`src/rtl/irq_prio_ctrl.sv`:
```
// Registered interrupt-priority controller: latches NBUS x NCH requests, masks per channel,
// picks a fixed-priority winner and holds it on a valid/ack handshake until accepted.
module irq_prio_ctrl #(
  parameter int unsigned NBUS = 3,
  parameter int unsigned NCH  = 9,
  parameter int unsigned EDGE = 0,
  parameter int unsigned CW   = $clog2(NCH)
) (
  input  logic                 clk,
  input  logic                 rst,
  input  logic [NBUS*NCH-1:0]  irq_in,
  input  logic [NCH-1:0]       irq_en,
  input  logic                 ack,
  output logic                 valid,
  output logic [NBUS-1:0]      bus_sel,
  output logic [CW-1:0]        chan_idx,
  output logic [NBUS*NCH-1:0]  pend
);

  localparam int unsigned NIRQ = NBUS * NCH;

  typedef enum logic {
    S_IDLE,
    S_PRESENT
  } state_t;

  state_t            r_state;
  logic              r_valid;
  logic [NBUS-1:0]   r_bus_sel;
  logic [CW-1:0]     r_chan_idx;
  logic [NIRQ-1:0]   r_pend;
  logic [NIRQ-1:0]   r_prev;
  logic              r_armed;

  state_t            w_state_nxt;
  logic              w_valid_nxt;
  logic [NBUS-1:0]   w_bus_sel_nxt;
  logic [CW-1:0]     w_chan_idx_nxt;
  logic [NIRQ-1:0]   w_pend_nxt;
  logic [NIRQ-1:0]   w_elig;
  logic [NIRQ-1:0]   w_ack_mask;
  logic [NIRQ-1:0]   w_clr;
  logic [NIRQ-1:0]   w_rise;
  logic              w_found;
  logic [NBUS-1:0]   w_win_sel;
  logic [CW-1:0]     w_win_chan;

  // Eligibility, fixed-priority winner (lowest bus, then lowest channel) and the winner's pend bit
  always_comb begin
    w_elig     = '0;
    w_ack_mask = '0;
    w_found    = 1'b0;
    w_win_sel  = '0;
    w_win_chan = '0;
    for (int b = 0; b < NBUS; b++) begin
      w_elig[b*NCH +: NCH] = r_pend[b*NCH +: NCH] & irq_en;
    end
    for (int b = 0; b < NBUS; b++) begin
      for (int c = 0; c < NCH; c++) begin
        w_ack_mask[b*NCH+c] = r_bus_sel[b] && (r_chan_idx == CW'(c));
        if (!w_found && w_elig[b*NCH+c]) begin
          w_found       = 1'b1;
          w_win_sel[b]  = 1'b1;
          w_win_chan    = CW'(c);
        end
      end
    end
  end

  // Next-state and registered-output values
  always_comb begin
    w_state_nxt    = r_state;
    w_valid_nxt    = r_valid;
    w_bus_sel_nxt  = r_bus_sel;
    w_chan_idx_nxt = r_chan_idx;
    w_clr          = '0;
    case (r_state)
      S_IDLE: begin
        if (w_found) begin
          w_state_nxt    = S_PRESENT;
          w_valid_nxt    = 1'b1;
          w_bus_sel_nxt  = w_win_sel;
          w_chan_idx_nxt = w_win_chan;
        end else begin
          w_valid_nxt    = 1'b0;
          w_bus_sel_nxt  = '0;
          w_chan_idx_nxt = '0;
        end
      end
      S_PRESENT: begin
        if (ack) begin
          w_state_nxt    = S_IDLE;
          w_valid_nxt    = 1'b0;
          w_bus_sel_nxt  = '0;
          w_chan_idx_nxt = '0;
          if (EDGE != 0) begin
            w_clr = w_ack_mask;
          end
        end
      end
      default: begin
        w_state_nxt    = S_IDLE;
        w_valid_nxt    = 1'b0;
        w_bus_sel_nxt  = '0;
        w_chan_idx_nxt = '0;
      end
    endcase
  end

  // r_armed masks the first post-reset cycle so a request held through reset is not seen as an edge
  assign w_rise     = irq_in & ~r_prev & {NIRQ{r_armed}};
  assign w_pend_nxt = (EDGE != 0) ? ((r_pend & ~w_clr) | w_rise) : irq_in;

  always_ff @(posedge clk) begin
    if (rst) begin
      r_state    <= S_IDLE;
      r_valid    <= 1'b0;
      r_bus_sel  <= '0;
      r_chan_idx <= '0;
      r_pend     <= '0;
      r_prev     <= '0;
      r_armed    <= 1'b0;
    end else begin
      r_state    <= w_state_nxt;
      r_valid    <= w_valid_nxt;
      r_bus_sel  <= w_bus_sel_nxt;
      r_chan_idx <= w_chan_idx_nxt;
      r_pend     <= w_pend_nxt;
      r_prev     <= irq_in;
      r_armed    <= 1'b1;
    end
  end

  assign valid    = r_valid;
  assign bus_sel  = r_bus_sel;
  assign chan_idx = r_chan_idx;
  assign pend     = r_pend;

endmodule
```
`config.mk`:
```
export PLATFORM = ihp-sg13g2
export DESIGN_NAME = irq_prio_ctrl
export DESIGN_NICKNAME = d
export VERILOG_FILES = /design/src/rtl/irq_prio_ctrl.sv
export SDC_FILE = /design/constraint.sdc
export NUM_CORES = 1
export LEC_CHECK = 0
export BUFFER_PORTS_ARGS = -buffer_cell sg13g2_buf_2
export CAP_MARGIN = 20
export CORE_MARGIN = 24
export CORE_UTILIZATION = 44
export CTS_CLUSTER_DIAMETER = 60
export DETAILED_ROUTE_END_ITERATION = 8
export PLACE_DENSITY = 0.8
export RECOVER_POWER = 100
export SETUP_SLACK_MARGIN = 0.5
export SYNTH_ARGS = -nofsm -noshare
export SYNTH_HDL_FRONTEND = slang
export SYNTH_SLANG_ARGS = --single-unit
```
`constraint.sdc`:
```
create_clock -name clk -period 1.25 [get_ports clk]
set_clock_uncertainty 0.15 [all_clocks]
set_input_delay 0 -clock clk [delete_from_list [all_inputs] [get_ports clk]]
set_output_delay 0 -clock clk [all_outputs]
set_load 0.005 [all_outputs]
```
==> flow_summary.yaml, run 1 <==
layout:
  layout.nets: 401
  drive_gt1_share_pct: 26.4
  multi_input_area_sq_mm: 0.00128
  seqCellArea_sq_mm: 0.00177
  area_growth_pct: 69.0
  antennaDiodeCount: 0
  nFillCells: 253
  final_cells: 364
  final_common_cell: "buf_2"
  layout_common_cells: "57 x buf_2, 49 x buf_1, 36 x tiehi"
logic_synthesis:
  yosys_warnings: 1
  ys_types: 23
  syn_area_sq_mm: 0.00307
  ys_seq_area_share_pct: 57.5
  synthCells: 173
  synth_top_flop_cell: "dfrbpq_1"
  synth_seq_cells: 36
  avgSynthCellArea_sq_um: 17.7
timing:
  hold_viol: 9
  rsz0062_at_grt: "yes"
  slew_headroom_pct: 92.2
  fin_crit_sh_pct: 108
  whs_ps: -113
  setup_violations: 6
  setup_ws_ps: -105
  worst_pin_slew_ps: 195
  max_freq_ghz: 0.738
  fin_crit_ps: 1350
  finalMaxSlewViolations: 0
  drv_fanout: 0
place:
  place.gp.congestion: 0.533
  pre_cts_ws_ps: -37.3
  hpwl_mm: 6.68
  dp_cells: 317
  port_buffers: 73
route:
  route.detailed.drc: 0
  drtAntennaViolNets: 0
  detail_route.iter0.violations: 168
  drt-pass1-iter-count: 4
  wirelength_mm: 9.52
  metal4_length_um: 734
  vias: 1981
  post_drt_wl_per_cell_um: 26.2
  wl_metal2_mm: 5.07
  viasPerCell: 5.44
  metal3_length_mm: 3.70
floorplan:
  dieArea_sq_mm: 0.0173
  die_w_um: 132
  die_y_um: 132
  initial_utilization_pct: 46.3
  ioPinCount: 74
  core-area_sq_mm: 0.00663
  taps: 0
  rows: 21
setup_path:
  cp_max_fo: 4
  path_class: "reg2reg"
  cp-start-kind: "flip-flop"
  cp_data_arrival_time_ps: 1290
  worstSetupEndpointType: "flip-flop"
  crit_required_ps: 1180
power_and_ir_drop:
  finalPower_uw: 2620
  p_int_uw: 2150
  ir_drop_v: 0.00962
  p_clk_share_pct: 20.5
  power-per-cell-area_mw_per_mm2: 506
  p_sw_uw: 476
  p_seq_share_pct: 63.1
  swShare_pct: 18.1
  comb_power_share_pct: 16.4
  p_leak_uw: 0.141
min_path:
  hp-class: "in2reg"
grt:
  grt_antenna_before_repair: 0
  metal3_usage_pct: 10.5
  busiest_layer: "Metal2"
  grt_pass1_wl_mm: 13.4
  globalRoutemetal2Util_pct: 18.8
  grt_use_metal4_pct: 0.528
  grt_pass1_vias: 1907
  grtUsageTotal_pct: 7.19
  grt_max_degree: 9
  grt_overflow: 0
clock_tree:
  clock-root-buffer: "buf_4"
  cts_tree: "built"
  cts_max_level: 3
  clock_sinks: 36
  insertion_delay_ps: 230
  clk_path_buf_depth: 2
  cts_buffers: 9
  clk_pin_slew_ps: 40
  cts_hold_buffers: 28
outcome:
  violations: "hold timing, setup timing"
  status: "finished, violations left"
job:
  maxCapViolCount: 0
-- what timing repair did --
item / CTS / global route
setup buffers: 5 / 1
resized for setup: 11 / 39
endpoints found under the setup margin: 14 / 54
pin swaps: 5 / 2
endpoints found under the hold margin: 36 / 9
-- routing by layer --
layer	share of wire, %	vias up
Metal5	0.26	-
Metal4	7.7	4
Metal3	39	106
Metal2	53	881
Metal1	-	990
-- kinds of logic (layout without fill, tap and decap cells) --
| group | Yosys count | after routing | synth area share, % |
|---|---|---|---|
| flip-flops | 36 | 36 | 57.5 |
| buffers and inverters | 10 | 166 | 2.19 |
| AO/OA/AOI/OAI | 41 | 41 | 14.9 |
| AND/OR/NAND/NOR | 85 | 85 | 25.2 |
| other | 1 | 36 | 0.236 |
-- power by group through the flow --
stage	clock [uW]	sequential (uW)	combinational (uW)
after floorplan	0	1660	148
after global placement	0	1660	303
after detailed placement	0	1670	310
after CTS	553	1650	375
after global routing	602	1660	468
final	538	1650	431
-- area by class of cell --
type / instances / share of cell area, %
tie: 36 / 5.04
clock buffer: 9 / 2.52
clock inverter: 4 / 0.420
multi-input combinational: 126 / 24.7
timing repair buffer: 150 / 32.9
inverter: 3 / 0.315
sequential: 36 / 34.2
-- worst max-delay path: stages (launching register included) --
cell and delay [ps]:
dfrbpq_2 200, a22oi_1 140, and4_1 230, and2_1 130, a221oi_1 110, a21o_1 140, a221oi_1 120
-- flip-flops by register name, indices dropped and copies added (netlist names) --
name      flops
pend         27
chan_idx      4
bus_sel       3
r_state       1
valid         1
-- Yosys cell counts, types with 2 or more instances --
library cell	count	area [sq um]
and3_1	2	25.4
nand4_1	4	43.5
nor3_1	2	18.1
nand2_1	20	145
nand2b_1	5	45.4
o21ai_1	2	18.1
nand3_1	4	36.3
a22oi_1	17	184
a21o_1	6	76.2
a21oi_1	10	90.7
buf_1	7	50.8
inv_1	3	16.3
dfrbpq_1	36	1760
nor2_1	4	29.0
and2_1	6	54.4
a221oi_1	6	87.1
nand3b_1	3	38.1
nor2b_1	30	272
and4_1	2	29.0
-- path summary, 6_finish.rpt --
| kind | from | to | slack, ps | cells past startpoint |
|---|---|---|---|---|
| max | pend[9] | chan_idx[0] | -100 | 6 |
| min | ack | chan_idx[2] | -110 | 3 |
| max reg2reg | pend[9] | chan_idx[0] | -100 | 6 |
| min reg2reg | valid | valid | 160 | 2 |
-- per-stage QoR --
stage | util [%] | area, sq um | TNS (ps)
after floorplan | - | 3350 | 0
after global placement | 64.2 | 4250 | 0
after detailed placement | 64.2 | 4250 | -56.1
after CTS | 74.3 | 4930 | -72.2
after global routing | 78.2 | 5190 | -876
final | 78.2 | 5190 | -482
(Power assumes the default switching activity.)
==> inputs of run 2 (changes only) <==
Settings changed: CORE_UTILIZATION 44 to 53, PLACE_DENSITY 0.8 to 0.9.
Clock period 1.25 ns to 1.7 ns, I/O delays scaled along.
==> run 2 against run 1 <==
Compared with the run above: non-clock buffer count shrank 6; critical path depth unchanged; the flow now finishes without violations; core utilization increased by 11 points; combinational power is 29% lower; clock power down 22%; setup slack gained 290 ps; routed wire length increased by 31%; flip-flop and latch count did not move; largest power group unchanged; total power shrank 26%; final area decreased by 6.4%.
==> flow_summary.yaml, run 2 (synthesized netlist as in run 1, its figures left out) <==
outcome:
  status: "completed"
route:
  vias: 2366
  detail_route.iter0.violations: 362
  viasPerCell: 6.61
  post_drt_wl_per_cell_um: 34.8
  drtAntennaViolNets: 0
  wirelength_mm: 12.4
  route.detailed.drc: 0
  drt-pass1-iter-count: 4
setup_path:
  cpPeakStageDelay_ps: 250
  path_class: "reg2reg"
  cp-start-kind: "flip-flop"
  crit_chain: "a22oi_1 -> and4_1 -> and4_1 -> nor2b_1 -> nor4_2 -> a221oi_1"
  worstSetupEndpointType: "flip-flop"
  cpMaxStageDelayCell: "and4_1"
  critPathBufInv: 0
  critPathTopFamily: "simple AND/OR/NAND/NOR gates"
  cpMostUsedCell: "and4_1"
  cp_data_arrival_time_ps: 1420
  crit_required_ps: 1610
  cp_max_fo: 4
layout:
  largest_reg_flops: 27
  drive_gt1_share_pct: 16.8
  nFillCells: 162
  multi_input_area_sq_mm: 0.00125
  final_common_cell: "buf_1"
  antennaDiodeCount: 0
  seqCellArea_sq_mm: 0.00177
  finalInstanceArea_sq_mm: 0.00486
  layout_common_cells: "69 x buf_1, 44 x buf_2, 36 x tiehi"
  area_growth_pct: 58.2
  layout.nets: 395
place:
  hpwl_mm: 6.27
  port_buffers: 73
  placed_cell_area_sq_mm: 0.00399
  pre_cts_ws_ps: 303
  place.gp.congestion: 0.528
grt:
  grt_overflow: 0
  grt_max_degree: 9
  grt_pass1_wl_mm: 16.6
  grtUsageTotal_pct: 9.99
  grt_pass1_vias: 2213
  grt_antenna_before_repair: 0
clock_tree:
  cts_tree: "built"
  cts_max_level: 3
  insertion_delay_ps: 230
  clk_pin_slew_ps: 40
  cts_buffers: 9
  clock-root-buffer: "buf_4"
  clock_sinks: 36
  clk_path_buf_depth: 2
timing:
  setup_ws_ps: 185
  finalMaxSlewViolations: 0
  worst_pin_slew_ps: 242
  slew_headroom_pct: 90.3
  rsz0062_at_grt: "yes"
  fin_crit_ps: 1520
  max_freq_ghz: 0.660
  setup_violations: 0
  finalSetupTns_ps: 0
  fin_crit_sh_pct: 89.1
  hold_viol: 0
  drv_fanout: 0
power_and_ir_drop:
  p_leak_uw: 0.0827
  power-per-cell-area_mw_per_mm2: 400
  ir_drop_v: 0.00459
job:
  maxCapViolCount: 0
floorplan:
  core-area_sq_mm: 0.00545
  dieArea_sq_mm: 0.0154
  ioPinCount: 74
  rows: 19
  die_y_um: 124
  die_w_um: 124
  taps: 0
  initial_utilization_pct: 56.4
min_path:
  hp-class: "in2reg"
[run 2: cell types whose count changed in the layout (fill, tap and decap cells not counted), sizes merged]
cell	change
buf	-9
dlygate4sd2	-1
dlygate4sd3	+4
[run 2: worst paths after layout]
kind,from,to,slack [ps],depth (start not counted)
max,pend[10],chan_idx[1],180,6
min,irq_en[0],chan_idx[0],120,4
max reg2reg,pend[10],chan_idx[1],180,6
min reg2reg,valid,valid,150,2
[run 2: area by class of cell]
class,instances,share of cell area [%]
Sequential cell,36,36.5
Inverter,3,0.336
Tie cell,36,5.38
Clock inverter,4,0.448
Clock buffer,9,2.69
Timing Repair Buffer,144,29.0
Multi-Input combinational cell,126,25.7
[run 2: metrics by stage]
| stage | instances | hold slack, ps | power [uW] | util, % |
|---|---|---|---|---|
| 6_report | 358 | 115 | 1940 | 89.2 |
| 5_1_grt | 358 | 99.2 | 2000 | 89.2 |
| 4_1_cts | 351 | 36.1 | 1880 | 89.2 |
| 3_5_place_dp | 281 | 0.636 | 1430 | 73.2 |
| 3_3_place_gp | 281 | 3.05 | 1420 | 73.2 |
| 2_1_floorplan | 208 | -59.9 | 1330 | - |
[run 2: repair_timing]
action / 4_1_cts / 5_1_grt
resized for setup: 8 / 10
setup buffers: 26 / 7
pin swaps: 11 / 8
hold buffers: 31 / 0
hold endpoints to repair: 36 / 0
setup endpoints to repair: 8 / 9
[run 2: metal layers]
metal | GRT usage [%] | part of all wire, % | vias up | routed length, um
Metal2 | 25.2 | 44 | 1095 | 5450
Metal4 | 1.91 | 16 | 8 | 1950
Metal3 | 14.3 | 40 | 280 | 4950
Metal1 | - | - | 983 | -
Metal5 | 0 | 0.68 | - | 84
[run 2: power by group]
part / internal (uW) / switching (uW)
logic: 149 / 156
clock network: 201 / 216
registers: 1200 / 25.6
total: 1550 / 398
[run 2: tightest hold or removal path: stages]
cell and delay, ps:
buf_2 90, a22oi_1 110, nor3_1 80, a221oi_1 120
==> inputs of run 3 (changes only) <==
Settings changed: CORE_UTILIZATION 53 to 45, PLACE_DENSITY 0.9 to 0.78.
==> run 3 against run 2 <==
Compared with the run above: flip-flop and latch count unchanged; combinational power down 7.5%; final area rose by 1.8%; largest power group unchanged; setup slack improved by 150 ps; non-clock buffer count grew 5; sequential share of layout area decreased by 0.66 points; total power is 2.4% lower; routed wire length down 25%; clock power is 5.0% lower; sequential power is essentially flat; via count down 16%; global-route usage is 2.9 points lower; highest routed layer unchanged.
==> flow_summary.yaml, run 3 (synthesized netlist as in run 1, its figures left out) <==
outcome:
  status: "completed"
floorplan:
  die_y_um: 131
  taps: 0
  rows: 21
  dieArea_sq_mm: 0.0171
  core-area_sq_mm: 0.00655
  initial_utilization_pct: 46.8
  ioPinCount: 74
  die_w_um: 131
setup_path:
  worstSetupEndpointType: "flip-flop"
  cpPeakStageDelay_ps: 230
  cp_data_arrival_time_ps: 1320
  path_class: "reg2reg"
  crit_chain: "a22oi_1 -> and4_1 -> nand3_1 -> buf_1 -> buf_1 -> nor2_1 -> a21o_1 -> a21oi_1"
  cpMostUsedCell: "buf_1"
  cp_max_fo: 4
  r2r.worst_path.cells: 8
  crit_required_ps: 1650
  cp-start-kind: "flip-flop"
  cpMaxStageDelayCell: "and4_1"
  reg2reg_slack_ps: 330
layout:
  layout.nets: 400
  final_cells: 363
  antennaDiodeCount: 0
  nFillCells: 298
  final_common_cell: "buf_1"
  layout_common_cells: "68 x buf_1, 43 x buf_2, 38 x dlygate4sd3_1"
  area_growth_pct: 61.1
  largest_reg_flops: 27
  drive_gt1_share_pct: 16.3
timing:
  rsz0062_at_grt: "yes"
  slew_headroom_pct: 91.9
  fin_crit_sh_pct: 80.5
  finalMaxSlewViolations: 0
  worst_pin_slew_ps: 202
  setup_violations: 0
  whs_ps: 19.6
  drv_fanout: 0
  finalSetupTns_ps: 0
  fin_crit_ps: 1370
  max_freq_ghz: 0.731
  hold_viol: 0
grt:
  grt_max_degree: 9
  grt_pass1_vias: 1925
  grtUsageTotal_pct: 7.09
  grt_antenna_before_repair: 0
  grt_pass1_wl_mm: 13.2
  grt_overflow: 0
route:
  wl_metal2_mm: 4.80
  drt-pass1-iter-count: 4
  drtAntennaViolNets: 0
  viasPerCell: 5.48
  detail_route.iter0.violations: 178
  metal3_length_mm: 3.57
  post_drt_wl_per_cell_um: 25.6
  route.detailed.drc: 0
  wirelength_mm: 9.29
  metal4_length_um: 844
  vias: 1989
power_and_ir_drop:
  p_leak_uw: 0.136
  ir_drop_v: 0.00263
  power-per-cell-area_mw_per_mm2: 384
clock_tree:
  cts_buffers: 9
  cts_max_level: 3
  clk_pin_slew_ps: 40
  clk_path_buf_depth: 2
  insertion_delay_ps: 230
  clock-root-buffer: "buf_4"
  cts_tree: "built"
  clock_sinks: 36
job:
  maxCapViolCount: 0
place:
  place.gp.congestion: 0.533
  hpwl_mm: 6.30
  port_buffers: 73
  dp_cells: 281
min_path:
  whs_path_depth: 4
  hp-class: "in2reg"
-- run 3: changes by cell type in the layout (fill, tap and decap cells not counted) --
cell and delta:
nor4_1 +1, dlygate4sd3_1 +7, and2_2 +1, buf_2 -1, and2_1 -1, nor4_2 -1
buf_1 -1
-- run 3: final cells by class --
cell class	count	area, sq um	share of cell area, %
tie cells	36	261	5.28
repair buffers	149	1500	30.4
clock buffers	9	131	2.64
inverters	3	16.3	0.330
clock inverters	4	21.8	0.440
multi-input cells	126	1240	25.1
flip-flops and latches	36	1770	35.8
-- run 3: report_power, final --
| part | internal [uW] | switching (uW) | total [uW] |
|---|---|---|---|
| Sequential | 1200 | 22.1 | 1220 |
| Clock | 201 | 195 | 396 |
| Combinational | 155 | 127 | 282 |
| Total | 1550 | 344 | 1900 |
-- run 3: layer usage --
layer	track usage, %	share of wire [%]	up-vias
Metal2	18.8	52	837
Metal3	10.1	38	148
Metal1	-	-	989
Metal5	0	0.80	-
Metal4	0.560	9.1	15
-- run 3: per-stage QoR --
step	cell area (sq um)	power, uW	setup slack, ps	utilization (%)
CTS	4940	1890	409	75.4
global placement	3990	1420	370	60.8
detailed placement	3990	1430	342	60.8
global route	4950	1970	240	75.5
finish	4950	1900	332	75.5
floorplan	3320	1330	469	-
-- run 3: what timing repair did --
action | CTS | global route
setup endpoints to repair | 8 | 9
gates resized for setup | 9 | 8
pin swaps | 14 | 7
hold buffers | 38 | 0
setup buffers | 22 | 9
endpoints found under the hold margin | 36 | 0
-- run 3: path summary, 6_finish.rpt --
path | from | endpoint
worst max register to register | pend[15] | valid
worst max-delay path | pend[15] | valid
worst min register to register | bus_sel[1] | bus_sel[1]
worst min-delay path | irq_en[0] | chan_idx[0]
-- run 3: worst max-delay path, delay by kind of cell, from the launching register on --
family	cells	cell delay [ps]
AO/OA/AOI/OAI	3	330
AND/OR/NAND/NOR	3	420
flip-flops	1	210
buffers and inverters	2	160
